### config.mk
export PLATFORM = ihp-sg13g2
export DESIGN_NAME = mips_cpu_multiplier_flat
export DESIGN_NICKNAME = d
export VERILOG_FILES = /design/src/rtl/mips_cpu_multiplier_if.sv /design/src/rtl/mips_cpu_multiplier.sv /design/src/flat_wrapper.sv
export SDC_FILE = /design/constraint.sdc
export NUM_CORES = 1
export LEC_CHECK = 0
export BUFFER_PORTS_ARGS = -buffer_cell sg13g2_buf_4
export CORE_MARGIN = 20
export CORE_UTILIZATION = 55
export DETAILED_ROUTE_END_ITERATION = 12
export PLACE_DENSITY = 0.74
export SLEW_MARGIN = 20
export SYNTH_ARGS = -nofsm -noshare
export SYNTH_HDL_FRONTEND = slang
export SYNTH_SLANG_ARGS = --single-unit
export TNS_END_PERCENT = 100
### constraint.sdc
create_clock -name clk -period 3.9 [get_ports clk]
set_clock_uncertainty 0.05 [all_clocks]
set_input_delay 0.78 -clock clk [delete_from_list [all_inputs] [get_ports clk]]
set_output_delay 0.78 -clock clk [all_outputs]
set_load 0.01 [all_outputs]
### src/rtl/mips_cpu_multiplier_if.sv
// Operand/result bundle between the ALU (master) and the iterative multiplier (slave).
interface mips_cpu_multiplier_if;
  logic        start;
  logic        sign;
  logic [31:0] Multiplicand;
  logic [31:0] Multiplier;
  logic [31:0] Hi;
  logic [31:0] Lo;
  logic        busy;
  logic        done;

  modport master (
    output start, sign, Multiplicand, Multiplier,
    input  Hi, Lo, busy, done
  );

  modport slave (
    input  start, sign, Multiplicand, Multiplier,
    output Hi, Lo, busy, done
  );
endinterface

### src/rtl/mips_cpu_multiplier.sv
// Iterative shift-add multiplier for MULT/MULTU. One multiplier bit is retired
// per cycle on operand magnitudes; the sign is applied once at completion.
// Optional macro MIPS_CPU_MULT_EARLY_EXIT_EN: finish as soon as no set
// multiplier bits remain instead of always running 32 iterations.
module mips_cpu_multiplier (
  input  logic                       clk,
  input  logic                       reset,
  mips_cpu_multiplier_if.slave       bus
);

  typedef enum logic {
    IDLE = 1'b0,
    RUN  = 1'b1
  } state_t;

  state_t      state;
  logic [63:0] acc;
  logic [63:0] mcand;
  logic [31:0] mplr;
  logic [4:0]  cnt;
  logic        neg;
  logic [31:0] hi_q;
  logic [31:0] lo_q;
  logic        busy_q;
  logic        done_q;

  logic [31:0] mag_a;
  logic [31:0] mag_b;
  logic        neg_in;
  logic        zero_op;
  logic [63:0] acc_sum;
  logic [31:0] mplr_shift;
  logic        last;
  logic [63:0] product;

  // Operand magnitudes and result sign taken at start; -2^31 stays 0x8000_0000.
  always_comb begin
    mag_a   = (bus.sign && bus.Multiplicand[31]) ? (~bus.Multiplicand + 32'd1) : bus.Multiplicand;
    mag_b   = (bus.sign && bus.Multiplier[31])   ? (~bus.Multiplier + 32'd1)   : bus.Multiplier;
    neg_in  = bus.sign & (bus.Multiplicand[31] ^ bus.Multiplier[31]);
    zero_op = (bus.Multiplicand == 32'd0) || (bus.Multiplier == 32'd0);
  end

  // One iteration's add/shift and the completion test, including this cycle's add.
  always_comb begin
    acc_sum    = mplr[0] ? (acc + mcand) : acc;
    mplr_shift = mplr >> 1;
`ifdef MIPS_CPU_MULT_EARLY_EXIT_EN
    last       = (cnt == 5'd31) || (mplr_shift == 32'd0);
`else
    last       = (cnt == 5'd31);
`endif
    product    = neg ? (~acc_sum + 64'd1) : acc_sum;
  end

  // Control FSM and datapath; reset beats start, start beats an in-flight run.
  always_ff @(posedge clk) begin
    if (reset) begin
      state  <= IDLE;
      acc    <= 64'd0;
      mcand  <= 64'd0;
      mplr   <= 32'd0;
      cnt    <= 5'd0;
      neg    <= 1'b0;
      hi_q   <= 32'd0;
      lo_q   <= 32'd0;
      busy_q <= 1'b0;
      done_q <= 1'b0;
    end else if (bus.start) begin
      neg <= neg_in;
      if (zero_op) begin
        hi_q   <= 32'd0;
        lo_q   <= 32'd0;
        done_q <= 1'b1;
        busy_q <= 1'b0;
        state  <= IDLE;
      end else begin
        acc    <= 64'd0;
        mcand  <= {32'd0, mag_a};
        mplr   <= mag_b;
        cnt    <= 5'd0;
        done_q <= 1'b0;
        busy_q <= 1'b1;
        state  <= RUN;
      end
    end else if (state == RUN) begin
      acc   <= acc_sum;
      mcand <= mcand << 1;
      mplr  <= mplr_shift;
      cnt   <= cnt + 5'd1;
      if (last) begin
        {hi_q, lo_q} <= product;
        done_q       <= 1'b1;
        busy_q       <= 1'b0;
        state        <= IDLE;
      end
    end
  end

  assign bus.Hi   = hi_q;
  assign bus.Lo   = lo_q;
  assign bus.busy = busy_q;
  assign bus.done = done_q;

endmodule

### src/flat_wrapper.sv
// flat-port wrapper written by rule: the top's interface ports become plain ports
module mips_cpu_multiplier_flat 
  (clk, reset, bus_start, bus_sign, bus_Multiplicand, bus_Multiplier, bus_Hi, bus_Lo, bus_busy, bus_done);
  mips_cpu_multiplier_if bus_i ();
  input  logic clk;
  input  logic reset;
  input wire logic [$bits(bus_i.start)-1:0] bus_start;
  input wire logic [$bits(bus_i.sign)-1:0] bus_sign;
  input wire logic [$bits(bus_i.Multiplicand)-1:0] bus_Multiplicand;
  input wire logic [$bits(bus_i.Multiplier)-1:0] bus_Multiplier;
  output wire logic [$bits(bus_i.Hi)-1:0] bus_Hi;
  output wire logic [$bits(bus_i.Lo)-1:0] bus_Lo;
  output wire logic [$bits(bus_i.busy)-1:0] bus_busy;
  output wire logic [$bits(bus_i.done)-1:0] bus_done;
  assign bus_i.start = bus_start;
  assign bus_i.sign = bus_sign;
  assign bus_i.Multiplicand = bus_Multiplicand;
  assign bus_i.Multiplier = bus_Multiplier;
  assign bus_Hi = bus_i.Hi;
  assign bus_Lo = bus_i.Lo;
  assign bus_busy = bus_i.busy;
  assign bus_done = bus_i.done;
  mips_cpu_multiplier u_core (.clk(clk), .reset(reset), .bus(bus_i));
endmodule
### ihp-sg13g2_excerpts/config.mk
# From ihp-sg13g2/config.mk (excerpt)
# The design's config.mk overrides what is set with ?=.
export DONT_USE_CELLS += \
sg13g2_lgcp_1 \
sg13g2_sighold \
sg13g2_slgcp_1 \
sg13g2_dfrbp_2
export CORE_MARGIN ?= 17.5
export PLACE_DENSITY ?= 0.65
export MIN_ROUTING_LAYER    ?= Metal2
export MAX_ROUTING_LAYER    ?= Metal5
### ihp-sg13g2_excerpts/tech.lef
# From ihp-sg13g2/lef/sg13g2_tech.lef (excerpt)
LAYER Metal1
  TYPE ROUTING ;
  DIRECTION HORIZONTAL ;
  PITCH 0.42 ;
  WIDTH 0.16 ;
END Metal1
LAYER Metal2
  TYPE ROUTING ;
  DIRECTION VERTICAL ;
  PITCH 0.48 ;
  WIDTH 0.20 ;
END Metal2
LAYER Metal3
  TYPE ROUTING ;
  DIRECTION HORIZONTAL ;
  PITCH 0.42 ;
  WIDTH 0.20 ;
END Metal3
LAYER Metal4
  TYPE ROUTING ;
  DIRECTION VERTICAL ;
  PITCH 0.48 ;
  WIDTH 0.20 ;
END Metal4
LAYER Metal5
  TYPE ROUTING ;
  DIRECTION HORIZONTAL ;
  PITCH 0.42 ;
  WIDTH 0.20 ;
END Metal5
# From ihp-sg13g2/lef/sg13g2_stdcell.lef (excerpt)
SITE CoreSite
  CLASS CORE ;
  SIZE 0.48 BY 3.78 ;
END CoreSite
### ihp-sg13g2_excerpts/setRC.tcl
# From ihp-sg13g2/setRC.tcl (excerpt)
# kohm/um and pF/um, for estimates until the routed wires are extracted.
set_layer_rc -layer Metal2 -resistance 2.53519E-03 -capacitance 1.69121E-04
set_layer_rc -layer Metal3 -resistance 1.54329E-03 -capacitance 1.82832E-04
set_layer_rc -layer Metal4 -resistance 6.31424E-04 -capacitance 1.66454E-04
set_layer_rc -layer Metal5 -resistance 6.84051E-04 -capacitance 8.57431E-05
set_wire_rc -signal -resistance 2.07259E-03 -capacitance 1.73072E-04
set_wire_rc -clock -resistance 2.48603E-03 -capacitance 1.44812E-04
### ihp-sg13g2_excerpts/cells.lib
/* Parts of the Liberty data used for synthesis and timing (excerpt, values as in the source). It
   holds, for a selection of cell families, the type with the most total area after synthesis of the
   first run. It also covers part of the worst setup path after layout of the first run. Some of
   that path's arcs have their delay table, with only the index points near the path's slews and
   loads. Where several tables fit an arc's edges, the slowest sets its delay; tables that set no
   delay on this path are left out. Further tables are examples, with their first few index points
   only. Everything else is left out. */
/* ihp-sg13g2/lib/sg13g2_stdcell_typ_1p20V_25C.lib */
library (sg13g2_stdcell_typ_1p20V_25C) {
  delay_model : table_lookup;
  capacitive_load_unit (1,pf);
  leakage_power_unit : "1pW";
  time_unit : "1ns";
  voltage_unit : "1V";
  nom_temperature : 25;
  nom_voltage : 1.2;
  operating_conditions (sg13g2_stdcell_typ_1p20V_25C) {
    process : 1;
    temperature : 25;
    voltage : 1.2;
  }
  power_lut_template (POWER_7x7ds1) {
    variable_1 : input_transition_time;
    variable_2 : total_output_net_capacitance;
  }
  lu_table_template (TIMING_DELAY_7x7ds1) {
    variable_1 : input_net_transition;
    variable_2 : total_output_net_capacitance;
  }
  power_lut_template (passive_POWER_7x1ds1) {
    variable_1 : input_transition_time;
  }
  cell (sg13g2_a21oi_1) {
    area : 9.072;
    cell_leakage_power : 114.477;
    pin (Y) {
      direction : "output";
      function : "!((A1*A2)+B1)";
    }
    pin (A1) {
      direction : "input";
      capacitance : 0.00301392;
      rise_capacitance : 0.00298592;
      fall_capacitance : 0.00304192;
    }
    pin (A2) {
      direction : "input";
      capacitance : 0.00304949;
      rise_capacitance : 0.00309582;
      fall_capacitance : 0.00300316;
    }
    pin (B1) {
      direction : "input";
      capacitance : 0.00287829;
      rise_capacitance : 0.0029488;
      fall_capacitance : 0.00280779;
    }
  }
  cell (sg13g2_a221oi_1) {
    area : 14.5152;
    pin (Y) {
      direction : "output";
      function : "!((A1*A2)+(B1*B2)+C1)";
      timing () {
        related_pin : "C1";
        timing_sense : negative_unate;
        timing_type : combinational;
        when : "(!A1 * !A2 * B1 * !B2)";
        cell_rise (TIMING_DELAY_7x7ds1) {
          index_1 ("0.0966, 0.174");
          index_2 ("0.001, 0.0234");
          values ( \
            "0.0892334, 0.26018", \
            "0.109292, 0.292247" \
          );
        }
      }
    }
    pin (A1) {
      direction : "input";
      capacitance : 0.00296655;
      rise_capacitance : 0.00294125;
      fall_capacitance : 0.00299185;
    }
    pin (A2) {
      direction : "input";
      capacitance : 0.00300247;
      rise_capacitance : 0.00305076;
      fall_capacitance : 0.00295419;
    }
    pin (B1) {
      direction : "input";
      capacitance : 0.00292453;
      rise_capacitance : 0.00291621;
      fall_capacitance : 0.00293285;
    }
    pin (B2) {
      direction : "input";
      capacitance : 0.00302059;
      rise_capacitance : 0.00308525;
      fall_capacitance : 0.00295594;
    }
    pin (C1) {
      direction : "input";
      capacitance : 0.0028559;
      rise_capacitance : 0.00293337;
      fall_capacitance : 0.00277843;
    }
  }
  cell (sg13g2_and3_1) {
    area : 12.7008;
    pin (X) {
      direction : "output";
      function : "(A*B*C)";
      timing () {
        related_pin : "B";
        timing_sense : positive_unate;
        timing_type : combinational;
        cell_fall (TIMING_DELAY_7x7ds1) {
          index_1 ("0.0186, 0.0966");
          index_2 ("0.001, 0.0234");
          values ( \
            "0.0656577, 0.1233", \
            "0.102498, 0.161188" \
          );
        }
      }
    }
    pin (A) {
      direction : "input";
      capacitance : 0.00253572;
      rise_capacitance : 0.0025286;
      fall_capacitance : 0.00254283;
    }
    pin (B) {
      direction : "input";
      capacitance : 0.00251441;
      rise_capacitance : 0.00255653;
      fall_capacitance : 0.00247229;
    }
    pin (C) {
      direction : "input";
      capacitance : 0.00252248;
      rise_capacitance : 0.00257661;
      fall_capacitance : 0.00246835;
    }
  }
  cell (sg13g2_buf_1) {
    area : 7.2576;
    cell_leakage_power : 110.317;
    pin (X) {
      direction : "output";
      function : "A";
    }
    pin (A) {
      direction : "input";
      capacitance : 0.00226339;
      rise_capacitance : 0.00229273;
      fall_capacitance : 0.00223405;
    }
  }
  cell (sg13g2_dfrbpq_1) {
    area : 48.9888;
    cell_leakage_power : 510.516;
    pin (Q) {
      direction : "output";
      function : "IQ";
    }
    pin (CLK) {
      direction : "input";
      capacitance : 0.00276968;
      rise_capacitance : 0.00296935;
      fall_capacitance : 0.00253673;
      internal_power () {
        rise_power (passive_POWER_7x1ds1) {
          index_1 ("0.0186, 0.0966");
          values ( \
            "0.0110468, 0.0106605" \
          );
        }
      }
    }
    pin (D) {
      direction : "input";
      capacitance : 0.00141962;
      rise_capacitance : 0.00140953;
      fall_capacitance : 0.00142972;
    }
    pin (RESET_B) {
      direction : "input";
      capacitance : 0.00508666;
      rise_capacitance : 0.00509659;
      fall_capacitance : 0.00507838;
    }
    ff (IQ,IQN) {
      clear : "RESET_B'";
      clocked_on : "CLK";
      next_state : "D";
    }
  }
  cell (sg13g2_nand4_1) {
    area : 10.8864;
    pin (Y) {
      direction : "output";
      function : "!(A*B*C*D)";
      timing () {
        related_pin : "A";
        timing_sense : negative_unate;
        timing_type : combinational;
        cell_fall (TIMING_DELAY_7x7ds1) {
          index_1 ("0.0186, 0.0966, 0.174");
          index_2 ("0.001, 0.0234");
          values ( \
            "0.0571422, 0.23621", \
            "0.0832838, 0.269501", \
            "0.101703, 0.302745" \
          );
        }
      }
    }
    pin (A) {
      direction : "input";
      capacitance : 0.00287103;
      rise_capacitance : 0.00290247;
      fall_capacitance : 0.00283958;
    }
    pin (B) {
      direction : "input";
      capacitance : 0.00301034;
      rise_capacitance : 0.00310698;
      fall_capacitance : 0.00291369;
    }
    pin (C) {
      direction : "input";
      capacitance : 0.00302907;
      rise_capacitance : 0.00313842;
      fall_capacitance : 0.00291972;
    }
    pin (D) {
      direction : "input";
      capacitance : 0.00299934;
      rise_capacitance : 0.00312127;
      fall_capacitance : 0.00287742;
    }
  }
  cell (sg13g2_nor2_1) {
    area : 7.2576;
    cell_leakage_power : 82.9235;
    pin (Y) {
      direction : "output";
      function : "!(A+B)";
      internal_power () {
        related_pin : "B";
        rise_power (POWER_7x7ds1) {
          index_1 ("0.0186, 0.0966, 0.174");
          index_2 ("0.001, 0.0234, 0.039");
          values ( \
            "0.00214703, 0.00254861, 0.00255102", \
            "0.00206685, 0.00230515, 0.00233929", \
            "0.00221496, 0.00228389, 0.00230219" \
          );
        }
      }
    }
    pin (A) {
      direction : "input";
      capacitance : 0.00304068;
      rise_capacitance : 0.00301218;
      fall_capacitance : 0.00306918;
    }
    pin (B) {
      direction : "input";
      capacitance : 0.00291906;
      rise_capacitance : 0.00299277;
      fall_capacitance : 0.00284534;
    }
  }
  cell (sg13g2_nor4_2) {
    area : 21.7728;
    pin (Y) {
      direction : "output";
      function : "!(A+B+C+D)";
      timing () {
        related_pin : "D";
        timing_sense : negative_unate;
        timing_type : combinational;
        cell_rise (TIMING_DELAY_7x7ds1) {
          index_1 ("0.0186, 0.0966, 0.174");
          index_2 ("0.001, 0.0468, 0.078");
          values ( \
            "0.0622659, 0.339914, 0.524625", \
            "0.0865372, 0.365531, 0.550956", \
            "0.10441, 0.392836, 0.578081" \
          );
        }
      }
    }
    pin (A) {
      direction : "input";
      capacitance : 0.00575888;
      rise_capacitance : 0.00569235;
      fall_capacitance : 0.0058254;
    }
    pin (B) {
      direction : "input";
      capacitance : 0.00571716;
      rise_capacitance : 0.00569981;
      fall_capacitance : 0.0057345;
    }
    pin (C) {
      direction : "input";
      capacitance : 0.00567206;
      rise_capacitance : 0.00570015;
      fall_capacitance : 0.00564397;
    }
    pin (D) {
      direction : "input";
      capacitance : 0.00553397;
      rise_capacitance : 0.00571868;
      fall_capacitance : 0.00534926;
    }
  }
}
---- After elaboration in Yosys (flattened, before gate mapping) ----
Cells that the tools add are included.
storage, ports and cells
  input port bits ......................... 68
  output and inout port bits .............. 66
  flip-flop bits (word level) ............. 233
  logic and storage cells ................. 67
cells by class
  reduce and logical (&&, ||, !) cells .... 10
  add/subtract/negate cells ............... 5
  mux-type cells .......................... 34
  equal/unequal tests ..................... 3
  bitwise gates (word level) .............. 5
operator list
  cell                   count
  $mux 64                8
  $mux 32                12
  $add 32x1->32 const B  2
  $add 64x1->64 const B  1
  $add 64x64->64         1
  $logic_not 32->1       2
  $not 32->32            2
  $not 64->64            1
  $mux 5                 3
  $mux 1                 11
  $add 5x1->5 const B    1
  $eq 5x5->1 const B     1
  $reduce_and 2->1       2
  $reduce_bool 2->1      2
  $reduce_and 3->1       1
  $logic_and 1x1->1      2
  $ne 2x1->1 const B     1
  $ne 2x2->1 const B     1
  $and 1x1->1            1
  $logic_or 1x1->1       1
  $xor 1x1->1            1

---- Depth between registers and ports, before layout ----
Gate-level depths: netlist of the first run.
  word-level depth ........................ 8
  depth in mapped cells ................... 29
  mapped depth without buffers ............ 18

---- Least setup slack after synthesis of the first run ----
No wires, ideal clock.
  path type ............................... reg2reg
  start ................................... reg u_core.mcand[1]
  end ..................................... reg u_core.hi_q[24], in the netlist u_core.bus.Hi[24]
  library setup time ...................... 0.122 ns
  setup slack ............................. 0.313 ns
  required time ........................... 3.728 ns
  stages on the path, launching flop included .. 30
  period minus slack after synthesis ...... 3.587 ns
  arrival ................................. 3.415 ns
  path buffers ............................ 11
  cell sequence ........................... dfrbpq_1 > buf_8 > a22oi_1 > buf_4 > o21ai_1 > buf_4 > a221oi_1 > xnor2_1 > and3_1 > buf_1 > nand4_1 > buf_4 > or4_1 > buf_4 > or4_1 > buf_4 > nor4_2 > and4_1 > buf_8 > and4_1 > buf_8 > nand4_1 > buf_4 > or4_1 > buf_2 > nand2b_1 > o21ai_1 > xor2_1 > a22oi_1 > nor2_1
between the ends
  longest elaborated chain between the ends .. 8
RTL lines
  element                 line                       source
  from (decl)             mips_cpu_multiplier.sv:18  logic [63:0] mcand;
  from (signal assigned)  mips_cpu_multiplier.sv:79  mcand <= {32'd0, mag_a};
  from (signal assigned)  mips_cpu_multiplier.sv:88  mcand <= mcand << 1;
  $add 64x64->64 *        mips_cpu_multiplier.sv:46  acc_sum = mplr[0] ? (acc + mcand) : acc;
  $mux 64 *               mips_cpu_multiplier.sv:46
  $not 64->64             mips_cpu_multiplier.sv:53  product = neg ? (~acc_sum + 64'd1) : acc_sum;
  $add 64x1->64           mips_cpu_multiplier.sv:53
  $mux 64 *               mips_cpu_multiplier.sv:53
  $mux 32 *               mips_cpu_multiplier.sv:91  if (last) begin
  $mux 32 *               mips_cpu_multiplier.sv:86  end else if (state == RUN) begin
  $mux 32 *               mips_cpu_multiplier.sv:69  end else if (bus.start) begin
  to (signal assigned)    mips_cpu_multiplier.sv:92  {hi_q, lo_q} <= product;
  to (decl)               mips_cpu_multiplier.sv:22  logic [31:0] hi_q;
Every way passes the cells marked *; elsewhere a longest branch is shown, timed or not. The select of a mux whose other input is x is not followed.
A chain may end at the register's enable or synchronous reset.

---- Worst setup path after layout of the first run ----
  start ................................... reg u_core.mcand[4]
  end ..................................... reg u_core.hi_q[31], in the netlist u_core.bus.Hi[31]
The elaborated chain is that of the path after synthesis.

---- The excerpt's cells in the synthesized netlist of the first run ----
cells by type
  cell type                      count  area of all instances (sq um)
  dfrbpq_1                       233    11414.4
  nor2_1                         388    2815.9
  a21oi_1                        291    2640.0
  buf_1                          298    2162.8
  a221oi_1                       111    1611.2
  nand4_1                        46     500.8
  and3_1                         19     241.3
  nor4_2                         5      108.9
  types not in the excerpt (27)  1522   15274.8
  total                          2913   36770.0

---- Slew, load and delay along the final worst setup path of the first run ----
Extracted parasitics: loads include the wires, and delays are computed at the effective capacitance, not at the whole load.
launch
  path type ............................... reg2reg
  launch clock arrival .................... 0.3050 ns
arc by arc
  cell type  timing arc  edges       input wire delay (ns)  input slew (ns)  fanout  load (pF)  arc delay (ns)  output arrival (ns)
  dfrbpq_1   CLK->Q      rise->rise  0.0000                 0.0254           8       0.0478     0.2920          0.5970
  nor2_1     B->Y        rise->fall  0.0015                 0.1986           4       0.0167     0.1305          0.7290
  o21ai_1    A1->Y       fall->rise  0.0001                 0.0982           2       0.0186     0.2220          0.9511
  and4_1     B->X        rise->rise  0.0003                 0.2139           2       0.0079     0.2162          1.1676
  nand4_1    C->Y        rise->fall  0.0001                 0.0595           2       0.0147     0.2025          1.3702
  and3_2     B->X        fall->fall  0.0003                 0.1926           4       0.0292     0.1943          1.5648
  buf_2      A->X        fall->fall  0.0010                 0.0636           6       0.0300     0.1210          1.6868
  a221oi_1   A1->Y       fall->rise  0.0001                 0.0586           2       0.0125     0.2244          1.9113
  nand4_1    D->Y        rise->fall  0.0002                 0.2176           1       0.0066     0.1817          2.0932
  a221oi_1   C1->Y       fall->rise  0.0001                 0.1212           1       0.0040     0.1193          2.2125
  and4_1     D->X        rise->rise  0.0000                 0.1202           2       0.0171     0.2338          2.4464
  and4_1     D->X        rise->rise  0.0003                 0.0944           2       0.0110     0.2038          2.6506
  and4_1     A->X        rise->rise  0.0002                 0.0677           2       0.0135     0.1792          2.8299
  nand4_1    A->Y        rise->fall  0.0003                 0.0790           1       0.0117     0.1653          2.9955
  buf_4      A->X        fall->fall  0.0002                 0.1619           5       0.0394     0.1478          3.1435
  nor4_2     D->Y        fall->rise  0.0014                 0.0477           2       0.0113     0.1339          3.2788
  nand3_1    B->Y        rise->fall  0.0002                 0.1577           3       0.0118     0.1676          3.4466
  or3_1      B->X        fall->fall  0.0001                 0.1356           2       0.0108     0.2000          3.6467
  and3_1     B->X        fall->fall  0.0001                 0.0572           1       0.0048     0.0938          3.7405
  o21ai_1    A2->Y       fall->rise  0.0000                 0.0306           1       0.0087     0.1174          3.8580
  a21oi_1    A1->Y       rise->fall  0.0001                 0.1196           1       0.0033     0.0857          3.9438
end of the path
  arrival ................................. 3.9438 ns
  required time ........................... 4.0385 ns
  setup slack ............................. 0.0946 ns

==> impl_metrics.tcl, run 1 <==
set metrics [dict create \
    wl_per_cell_um 25.6 \
    num_tap_cells 0 \
    critPathMaxStageDelay_ns 0.29 \
    final.period_utilization_pct 97.6 \
    pin_count 134 \
    preCtsSetupSlack_ns -0.184 \
    route.antenna.remaining_nets 0 \
    yosys.area_share.simple_pct 30.5 \
    synth_compound_gate_area_share_pct 18.7 \
    postLayoutCellArea_sq_um 41900 \
    cts_root_buffer "sg13g2_buf_8" \
    synth_comb_area_leader "simple AND/OR/NAND/NOR gates" \
    clock_tree.htree_level_count 3 \
    core_area_sq_um 65400 \
    min_period_ns 3.81 \
    global_route_usage_sum_pct 12.0 \
    max_cap_violations 0 \
    drive_above_1_share_pct 7.33 \
    ys_top_cells_by_count "sg13g2_nor2_1 (388), sg13g2_buf_1 (298), sg13g2_a21oi_1 (291)" \
    dr.first_iter.drc_count 1548 \
    drt-vias-per-instance 6.44 \
    synthesis.area_per_instance_sq_um 12.6 \
    synth.area.top_cells "sg13g2_dfrbpq_1 (31%), sg13g2_nor2_1 (7.7%), sg13g2_a21oi_1 (7.2%), sg13g2_buf_1 (5.9%), sg13g2_nand2_1 (5.3%)" \
    globalRouteOverflowTotal 0 \
    post_dp_cell_area_sq_um 39700 \
    floorplan.die.height_um 299 \
    row_count 67 \
    finalWirelength_mm 84.7 \
    netlist_area_sq_um 36800 \
    post_synth_xor_area_fraction_pct 9.32 \
    first_pass_iters 5 \
    maxClockFrequency_ghz 0.263 \
    p_leak_nw 1660 \
    finalSetupViolations 0 \
    portBuffers 133 \
    synth-seq-area-share_pct 31.0 \
    worst_setup_path_start_kind "flop" \
    synth_flop_cell "sg13g2_dfrbpq_1" \
    clk_path_buf_depth 3 \
    rsz0062_at_grt "true" \
    path_common_cell "sg13g2_and4_1" \
    vias_in_the_first_global_route 20000 \
    final.setup.worst_slack_ns 0.0947 \
    synth.largest_area_cell "sg13g2_dfrbpq_1" \
    power.density_nw_per_um2 148 \
    die-width_um 299 \
    final_net_count 3369 \
    placed_cells_incl_taps 3224 \
    max_slew_headroom_pct 73.1 \
    yosys-mux-area-fraction_pct 0.641 \
    grt_antenna_before_repair 0 \
    critPathSlowestCell "sg13g2_dfrbpq_1" \
    cell_with_the_most_instances_after_synthesis "sg13g2_nor2_1" \
    worst_setup_path_end_kind "flop" \
    route.layer.metal2.wl_mm 42.5 \
    clock_sinks 233 \
    worst_ep_arrival_time_ns 3.94 \
    clk_pin_slew_worst_paths_ns 0.03 \
    path_class "reg2reg" \
    required_ns 4.04 \
    yosysTopAreaCellShare_pct 31.0 \
    ys_warn_count 1 \
    grt_start_max_net_pins 9 \
    cts-buffers-inserted 39 \
    vdd_ir_drop_max_mv 3.59 \
    slew_viol_final 0 \
    metal4WireLength_mm 4.56 \
    run_status "completed" \
    tritoncts "built" \
    postSynthRegisterBits 233 \
    final-instance-count-excl-fill 3303 \
    clock_latency_ns 0.32 \
    worst_pin_slew_ns 0.675 \
    drcViolationCount 0 \
    grt_pass1_wl_mm 131 \
    initial_core_util_pct 56.2 \
    antenna_cells_inserted 0 \
    critical_path.cell_chain "nor2_1, o21ai_1, and4_1, nand4_1, and3_2, buf_2, a221oi_1, nand4_1, a221oi_1, and4_1, and4_1, and4_1, nand4_1, buf_4, nor4_2, nand3_1, or3_1, and3_1, o21ai_1, a21oi_1" \
    area_growth_syn_to_layout_pct 13.9 \
    num-fill-cells 3510 \
    synth_cell_types 35 \
    p_total_mw 6.22 \
    worst_hold_path_type "reg2reg" \
    path_max_fanout 8 \
    route.vias.total 21300 \
    place_hpwl_mm 67.9 \
    route.metal3.wl_mm 37.6 \
    hold_viol 0 \
    synthCells 2913 \
    finalWeightedCongestion 0.532 \
    setup_total_negative_slack_ns 0 \
    hold_buffers 0 \
    dieArea_sq_um 89100 \
    number_of_max_fanout_violations_in_the_final_report 0 \
]
cell usage in the layout (no fill, tap or decap), drive strengths merged:
cell / count
buf: 536
nor2: 390
a21oi: 293
nand2: 271
tiehi: 233
dfrbpq: 233
nand3: 162
o21ai: 153
xnor2: 131
a221oi: 111
xor2: 105
nor3: 102
inv: 87
a22oi: 65
and2: 63
nand2b: 60
nor4: 50
nand4: 46
or2: 45
a21o: 40
nor2b: 29
or3: 22
or4: 20
and3: 19
nand3b: 14
mux2: 13
and4: 10
routing by layer:
layer,track usage (%),part of all wire (%),up-vias
Metal5,0,0.093,-
Metal4,0.245,5.4,11
Metal3,19.2,44,922
Metal2,29.6,50,9654
Metal1,-,-,10700
metrics by stage:
step | hold slack [ns] | utilization (%)
floorplan | 0.215 | -
global placement | 0.227 | 60.8
detailed placement | 0.238 | 60.8
CTS | 0.246 | 63.5
global route | 0.260 | 64.0
finish | 0.246 | 64.0
cell families (layout without fill, tap and decap cells):
kind of cell	Yosys count	in the layout
buffers and inverters	465	623
DFF	233	233
muxes	13	13
xor gates and xnor gates	236	236
AOI/OAI and AO/OA	662	662
and+or+nand+nor	1303	1303
other	1	233
final timing paths:
check	cells past startpoint	to	from	slack (ns)
max	20	u_core.bus.Hi[31]$_SDFFE_PP0P_	u_core.mcand[4]$_SDFFE_PP0P_	0.09
min	2	u_core.mplr[25]$_SDFFE_PP0P_	u_core.mplr[25]$_SDFFE_PP0P_	0.25
max reg2reg	20	u_core.bus.Hi[31]$_SDFFE_PP0P_	u_core.mcand[4]$_SDFFE_PP0P_	0.09
min reg2reg	2	u_core.mplr[25]$_SDFFE_PP0P_	u_core.mplr[25]$_SDFFE_PP0P_	0.25
flip-flops by register name, summed over array words and instances, names as in the netlist:
register         cells
u_core.cnt           5
u_core.neg           1
u_core.acc          64
u_core.bus.Hi       32
u_core.mcand        64
u_core.state         1
u_core.bus.done      1
u_core.bus.Lo       32
u_core.bus.busy      1
u_core.mplr         32
area by class of cell:
type / count / area [sq um] / share of cell area [%]
Multi-Input combinational cell: 2214 / 21900 / 52.3
Sequential cell: 233 / 11400 / 27.3
Timing Repair Buffer: 494 / 4680 / 11.2
Clock buffer: 42 / 1710 / 4.08
Tie cell: 233 / 1690 / 4.04
Inverter: 86 / 468 / 1.12
Clock inverter: 1 / 5.44 / 0.0130
critical path: cells and delay by family (launching register included):
kind | cells | cell delay, ns
buffers and inverters | 2 | 0.27
flip-flops | 1 | 0.29
AND/OR/NAND/NOR | 13 | 2.29
AO/OA/AOI/OAI | 5 | 0.77
power by group:
part | internal, mW | switching, mW
Clock | 1.40 | 0.769
Combinational | 0.261 | 0.435
Sequential | 3.31 | 0.0413
Total | 4.97 | 1.25
repair_timing:
action                     4_1_cts  5_1_grt
gates resized for setup          1       26
setup endpoints to repair       11       72
setup buffers                   10       27
pin swaps                        8       29
Note: power is estimated with default switching activity, not from simulation.
==> inputs of run 2 (changes only) <==
Settings changed: CORE_UTILIZATION 55 to 63, PLACE_DENSITY 0.74 to 0.83.
==> run 2 against run 1 <==
Effect of this change:
- first-iteration DRC count is 9.1% higher
- setup slack improved by 0.056 ns
- sequential cell count unchanged
- final cell count grew 0.42%
- critical endpoint is now u_core.bus.Hi[29]$_SDFFE_PP0P_
==> impl_metrics.tcl, run 2 (synthesis gave the netlist of run 1 again) <==
set metrics [dict create \
    run_status "completed" \
    critPathTopFamily "simple AND/OR/NAND/NOR gates" \
    power.density_nw_per_um2 148 \
    floorplan.die.height_um 282 \
    route.vias.total 21900 \
    critPathSlowestCell "sg13g2_dfrbpq_1" \
    area_growth_syn_to_layout_pct 14.3 \
    clock_tree.htree_level_count 3 \
    grt_antenna_before_repair 0 \
    global_route_usage_sum_pct 13.5 \
    drt-vias-per-instance 6.61 \
    most-common-layout-cells "sg13g2_nor2_1 (383), sg13g2_buf_1 (339), sg13g2_a21oi_1 (290)" \
    tritoncts "built" \
    max_slew_headroom_pct 83.3 \
    globalRouteOverflowTotal 0 \
    cts_root_buffer "sg13g2_buf_8" \
    row_count 63 \
    required_ns 4.02 \
    hold_viol 0 \
    wl_per_cell_um 25.7 \
    portBuffers 133 \
    reg2reg_depth 22 \
    num-fill-cells 2691 \
    initial_core_util_pct 64.1 \
    clk_pin_slew_worst_paths_ns 0.03 \
    timing.hold.worst_path_depth 2 \
    worst_pin_slew_ns 0.420 \
    worst_setup_path_end_kind "flop" \
    critPathMaxStageDelay_ns 0.25 \
    final.period_utilization_pct 96.1 \
    regToRegSetupSlack_ns 0.15 \
    p_total_mw 6.22 \
    p_leak_nw 1190 \
    worst_setup_path_start_kind "flop" \
    path_class "reg2reg" \
    maxClockFrequency_ghz 0.267 \
    path_max_fanout 7 \
    pin_count 134 \
    number_of_max_fanout_violations_in_the_final_report 0 \
    slew_viol_final 0 \
    dieArea_sq_um 79300 \
    worst_ep_arrival_time_ns 3.86 \
    core_area_sq_um 57400 \
    route.antenna.remaining_nets 0 \
    max_cap_violations 0 \
    worst_setup_path_endpoint "u_core.bus.Hi[29]$_SDFFE_PP0P_" \
    grt_pass1_wl_mm 133 \
    grt_start_max_net_pins 9 \
    path_depth 22 \
    clock_latency_ns 0.30 \
    rsz0062_at_grt "true" \
    reg2reg_to "u_core.bus.Hi[29]$_SDFFE_PP0P_" \
    first_pass_iters 5 \
    drcViolationCount 0 \
    place_hpwl_mm 67.4 \
    drive_above_1_share_pct 7.42 \
    worst_hold_slack_ns 0.233 \
    clk_path_buf_depth 3 \
    fin_util_pct 73.3 \
    finalWeightedCongestion 0.547 \
    r2r_start "u_core.mcand[5]$_SDFFE_PP0P_" \
    timing.critical_path.buf_inv 4 \
    finalWirelength_mm 85.3 \
    antenna_cells_inserted 0 \
    worst_hold_path_type "reg2reg" \
    vias_in_the_first_global_route 20300 \
    setup.worst_path.start "u_core.mcand[5]$_SDFFE_PP0P_" \
    final_net_count 3383 \
    cts-buffers-inserted 39 \
    dr.first_iter.drc_count 1689 \
    finalSetupViolations 0 \
    num_tap_cells 0 \
    vdd_ir_drop_max_mv 4.06 \
    setup_total_negative_slack_ns 0 \
    die-width_um 282 \
    clock_sinks 233 \
    reg_top3 "u_core.acc: 64 flops, u_core.mcand: 64 flops" \
    min_period_ns 3.75 \
    layout_commonest_cell "sg13g2_nor2_1" \
    critical_path.cell_chain "xnor2_1, nor4_1, a221oi_1, buf_2, buf_1, or2_1, nand2_1, a221oi_1, nand3_1, a221oi_1, and4_1, and4_1, and4_1, nand4_1, buf_4, nor4_2, nand3_1, buf_1, nand2_1, xnor2_1, nand3b_1, a21oi_1" \
]
==> run 2: cell types whose count changed in the layout (fill, tap and decap cells not counted), moves of 5 or more <==
| cell | delta |
|---|---|
| sg13g2_dfrbpq_1 | -7 |
| sg13g2_buf_8 | +7 |
| sg13g2_a21oi_2 | -5 |
| sg13g2_buf_1 | +13 |
| sg13g2_dfrbpq_2 | +7 |
| sg13g2_a21oi_1 | +5 |
==> run 2: report_power, final <==
part           switching (mW)  internal, mW
Clock                   0.763          1.40
Combinational           0.440         0.265
Sequential             0.0426          3.31
Total                    1.25          4.98
==> run 2: final cells by class <==
cell class                      count  area, sq um  share of cell area (%)
Tie cell                          233         1690                    4.02
Inverter                           86          468                    1.11
Clock inverter                      1         5.44                  0.0129
Multi-Input combinational cell   2214        21900                    52.0
Clock buffer                       42         1710                    4.07
Sequential cell                   233        11400                    27.2
Timing Repair Buffer              508         4870                    11.6
==> run 2: worst reg2reg max path, stage delays in order, from the launching register on <==
cell and delay, ns:
sg13g2_dfrbpq_1 0.25, sg13g2_xnor2_1 0.17, sg13g2_nor4_1 0.09, sg13g2_a221oi_1 0.17, sg13g2_buf_2 0.15, sg13g2_buf_1 0.12, sg13g2_or2_1 0.20, sg13g2_nand2_1 0.13
sg13g2_a221oi_1 0.23, sg13g2_nand3_1 0.17, sg13g2_a221oi_1 0.19, sg13g2_and4_1 0.23, sg13g2_and4_1 0.22, sg13g2_and4_1 0.18, sg13g2_nand4_1 0.14, sg13g2_buf_4 0.14
sg13g2_nor4_2 0.14, sg13g2_nand3_1 0.16, sg13g2_buf_1 0.10, sg13g2_nand2_1 0.05, sg13g2_xnor2_1 0.11, sg13g2_nand3b_1 0.12, sg13g2_a21oi_1 0.11
==> run 2: timing repair <==
item                                    CTS  global route
pin swaps                                 6            28
endpoints found under the setup margin    8           215
gates cloned                              0             0
gates resized for setup                   2            25
hold buffers                              0             0
setup buffers                            10            35
==> run 2: routing by layer <==
| layer | vias to the layer above | wire, um | GRT usage (%) |
|---|---|---|---|
| Metal5 | - | 72 | 0 |
| Metal1 | 10700 | - | - |
| Metal4 | 17 | 6260 | 0.633 |
| Metal2 | 10100 | 41800 | 34.0 |
| Metal3 | 1135 | 37100 | 20.9 |
==> run 2: stage by stage <==
| step | cell area, sq um | setup slack [ns] | cells |
|---|---|---|---|
| 2_1_floorplan | 38500 | 0.313 | 3145 |
| 3_3_place_gp | 39800 | -0.0142 | 3229 |
| 3_5_place_dp | 39800 | -0.170 | 3229 |
| 4_1_cts | 41700 | 0.00257 | 3282 |
| 5_1_grt | 42000 | -0.0881 | 3317 |
| 6_report | 42000 | 0.151 | 3317 |
==> run 2: worst min path at each step <==
stage | from | end
after global routing | u_core.cnt[4]$_SDFFE_PP0P_ | u_core.cnt[4]$_SDFFE_PP0P_
after global placement | u_core.cnt[4]$_SDFFE_PP0P_ | u_core.cnt[4]$_SDFFE_PP0P_
final | u_core.cnt[4]$_SDFFE_PP0P_ | u_core.cnt[4]$_SDFFE_PP0P_
after floorplan | u_core.cnt[4]$_SDFFE_PP0P_ | u_core.cnt[4]$_SDFFE_PP0P_
after detailed placement | u_core.cnt[4]$_SDFFE_PP0P_ | u_core.cnt[4]$_SDFFE_PP0P_
after CTS | u_core.cnt[4]$_SDFFE_PP0P_ | u_core.cnt[4]$_SDFFE_PP0P_
==> inputs of run 3 (changes only) <==
Settings changed: CORE_UTILIZATION 63 to 51, PLACE_DENSITY 0.83 to 0.69.
==> run 3 against run 2 <==
Effect of this change:
- final area fell by 0.10%
- largest cell class unchanged
- utilization is 14 points lower
- setup slack lost 0.068 ns
- via count fell by 3.6%
==> impl_metrics.tcl, run 3 (synthesis gave the netlist of run 1 again) <==
set metrics [dict create \
    maxClockFrequency_ghz 0.262 \
    worst_pin_slew_ns 0.493 \
    num-fill-cells 4016 \
    antenna_cells_inserted 0 \
    vdd_ir_drop_max_mv 3.58 \
    path_class "reg2reg" \
    drcViolationCount 0 \
    cts_root_buffer "sg13g2_buf_8" \
    final_net_count 3370 \
    finalWeightedCongestion 0.534 \
    worst_ep_arrival_time_ns 3.95 \
    num_tap_cells 0 \
    worst_setup_path_start_kind "flop" \
    required_ns 4.03 \
    post_dp_cell_area_sq_um 39900 \
    die-width_um 309 \
    worst_hold_path_type "reg2reg" \
    power.net_switching_mw 1.26 \
    multi_input_comb_area_sq_um 21900 \
    globalRouteOverflowTotal 0 \
    row_count 70 \
    power.share.combinational_pct 11.5 \
    most-common-layout-cells "sg13g2_nor2_1 (388), sg13g2_buf_1 (318), sg13g2_a21oi_1 (287)" \
    worst_setup_path_end_kind "flop" \
    route.vias.total 21100 \
    fin_util_pct 59.2 \
    reg_top3 "u_core.acc: 64 flops, u_core.mcand: 64 flops" \
    clk_path_buf_depth 3 \
    regToRegSetupSlack_ns 0.08 \
    layout_commonest_cell "sg13g2_nor2_1" \
    wl_per_cell_um 26.3 \
    finalWirelength_mm 86.9 \
    floorplan.die.height_um 309 \
    clk_pin_slew_worst_paths_ns 0.03 \
    p_total_mw 6.24 \
    run_status "completed" \
    hold_viol 0 \
    clock_latency_ns 0.31 \
    drive_above_1_share_pct 7.48 \
    area_growth_syn_to_layout_pct 14.2 \
    placed_cells_incl_taps 3229 \
    rsz0062_at_grt "true" \
    tritoncts "built" \
    area.sequential_sq_um 11400 \
    clock_tree.htree_level_count 3 \
    core_area_sq_um 71000 \
    portBuffers 133 \
    finalSetupViolations 0 \
    grt_start_max_net_pins 9 \
    pin_count 134 \
    postLayoutCellArea_sq_um 42000 \
    slew_viol_final 0 \
    p_leak_nw 2000 \
    dieArea_sq_um 95200 \
    max_cap_violations 0 \
    cts-buffers-inserted 39 \
    swShare_pct 20.2 \
    place_hpwl_mm 69.3 \
    first_pass_iters 7 \
    drt-vias-per-instance 6.40 \
    number_of_max_fanout_violations_in_the_final_report 0 \
    power_frac_seq_pct 53.7 \
    grt_pass1_wl_mm 135 \
    power.density_nw_per_um2 149 \
    final-instance-count-excl-fill 3304 \
    min_period_ns 3.82 \
    path_max_fanout 8 \
    final.period_utilization_pct 97.9 \
    grt_antenna_before_repair 0 \
    vias_in_the_first_global_route 20400 \
    route.antenna.remaining_nets 0 \
    setup_total_negative_slack_ns 0 \
    internal-power_mw 4.98 \
    global_route_usage_sum_pct 11.7 \
    max_slew_headroom_pct 80.3 \
    dr.first_iter.drc_count 1506 \
    clock_power_share_pct 34.8 \
    initial_core_util_pct 51.8 \
    clock_sinks 233 \
]
## run 3: power by group through the flow
| stage | combinational, mW | clock (mW) | sequential (mW) |
|---|---|---|---|
| 6_report | 0.718 | 2.17 | 3.35 |
| 5_1_grt | 0.790 | 2.29 | 3.36 |
| 4_1_cts | 0.691 | 2.19 | 3.35 |
| 3_5_place_dp | 0.685 | 0 | 3.38 |
| 3_3_place_gp | 0.670 | 0 | 3.38 |
| 2_1_floorplan | 0.494 | 0 | 3.35 |
## run 3: worst paths after layout
| check | from | endpoint | cells after the start |
|---|---|---|---|
| setup / recovery | u_core.mcand[1]$_SDFFE_PP0P_ | u_core.bus.Hi[31]$_SDFFE_PP0P_ | 22 |
| hold reg to reg | u_core.cnt[4]$_SDFFE_PP0P_ | u_core.cnt[4]$_SDFFE_PP0P_ | 2 |
| hold / removal | u_core.cnt[4]$_SDFFE_PP0P_ | u_core.cnt[4]$_SDFFE_PP0P_ | 2 |
| setup reg to reg | u_core.mcand[1]$_SDFFE_PP0P_ | u_core.bus.Hi[31]$_SDFFE_PP0P_ | 22 |
## run 3: cell type report
| cell class | count | share of cell area [%] |
|---|---|---|
| inverter | 86 | 1.11 |
| clock inverter | 1 | 0.0130 |
| timing repair buffer | 495 | 11.5 |
| multi-input combinational | 2214 | 52.1 |
| clock buffer | 42 | 4.07 |
| tie | 233 | 4.03 |
| sequential | 233 | 27.2 |
## run 3: per-layer routing
metal	routed length (um)	track usage, %	share of wire (%)
Metal2	42900	28.4	49
Metal3	38800	18.9	45
Metal4	4930	0.351	5.7
Metal5	291	0.0942	0.33
## run 3: what timing repair did
| action | CTS | global route |
|---|---|---|
| hold endpoints to repair | 0 | 0 |
| setup endpoints to repair | 8 | 117 |
| pin swaps | 5 | 23 |
| setup buffers | 8 | 24 |
| gates resized for setup | 3 | 16 |
| hold buffers | 0 | 0 |
## run 3: per-stage QoR
step	hold slack, ns	setup slack (ns)
3_3_place_gp	0.227	-0.0894
6_report	0.237	0.0827
4_1_cts	0.239	0.0239
2_1_floorplan	0.215	0.313
5_1_grt	0.256	-0.113
3_5_place_dp	0.232	-0.104
## run 3: critical path, cell delays in order, from the launching register on
cell and delay [ns]:
sg13g2_dfrbpq_2 0.19, sg13g2_a22oi_1 0.17, sg13g2_o21ai_1 0.13, sg13g2_buf_2 0.11, sg13g2_a221oi_1 0.18, sg13g2_buf_4 0.17, sg13g2_a21o_1 0.08, sg13g2_nand4_1 0.14
sg13g2_xor2_1 0.14, sg13g2_or4_1 0.24, sg13g2_or4_1 0.30, sg13g2_nor4_2 0.12, sg13g2_buf_2 0.15, sg13g2_and4_1 0.19, sg13g2_and4_1 0.17, sg13g2_nand4_1 0.20
sg13g2_buf_4 0.15, sg13g2_nor4_2 0.16, sg13g2_nand3_1 0.17, sg13g2_or3_1 0.17, sg13g2_and3_1 0.09, sg13g2_o21ai_1 0.13, sg13g2_a21oi_1 0.09
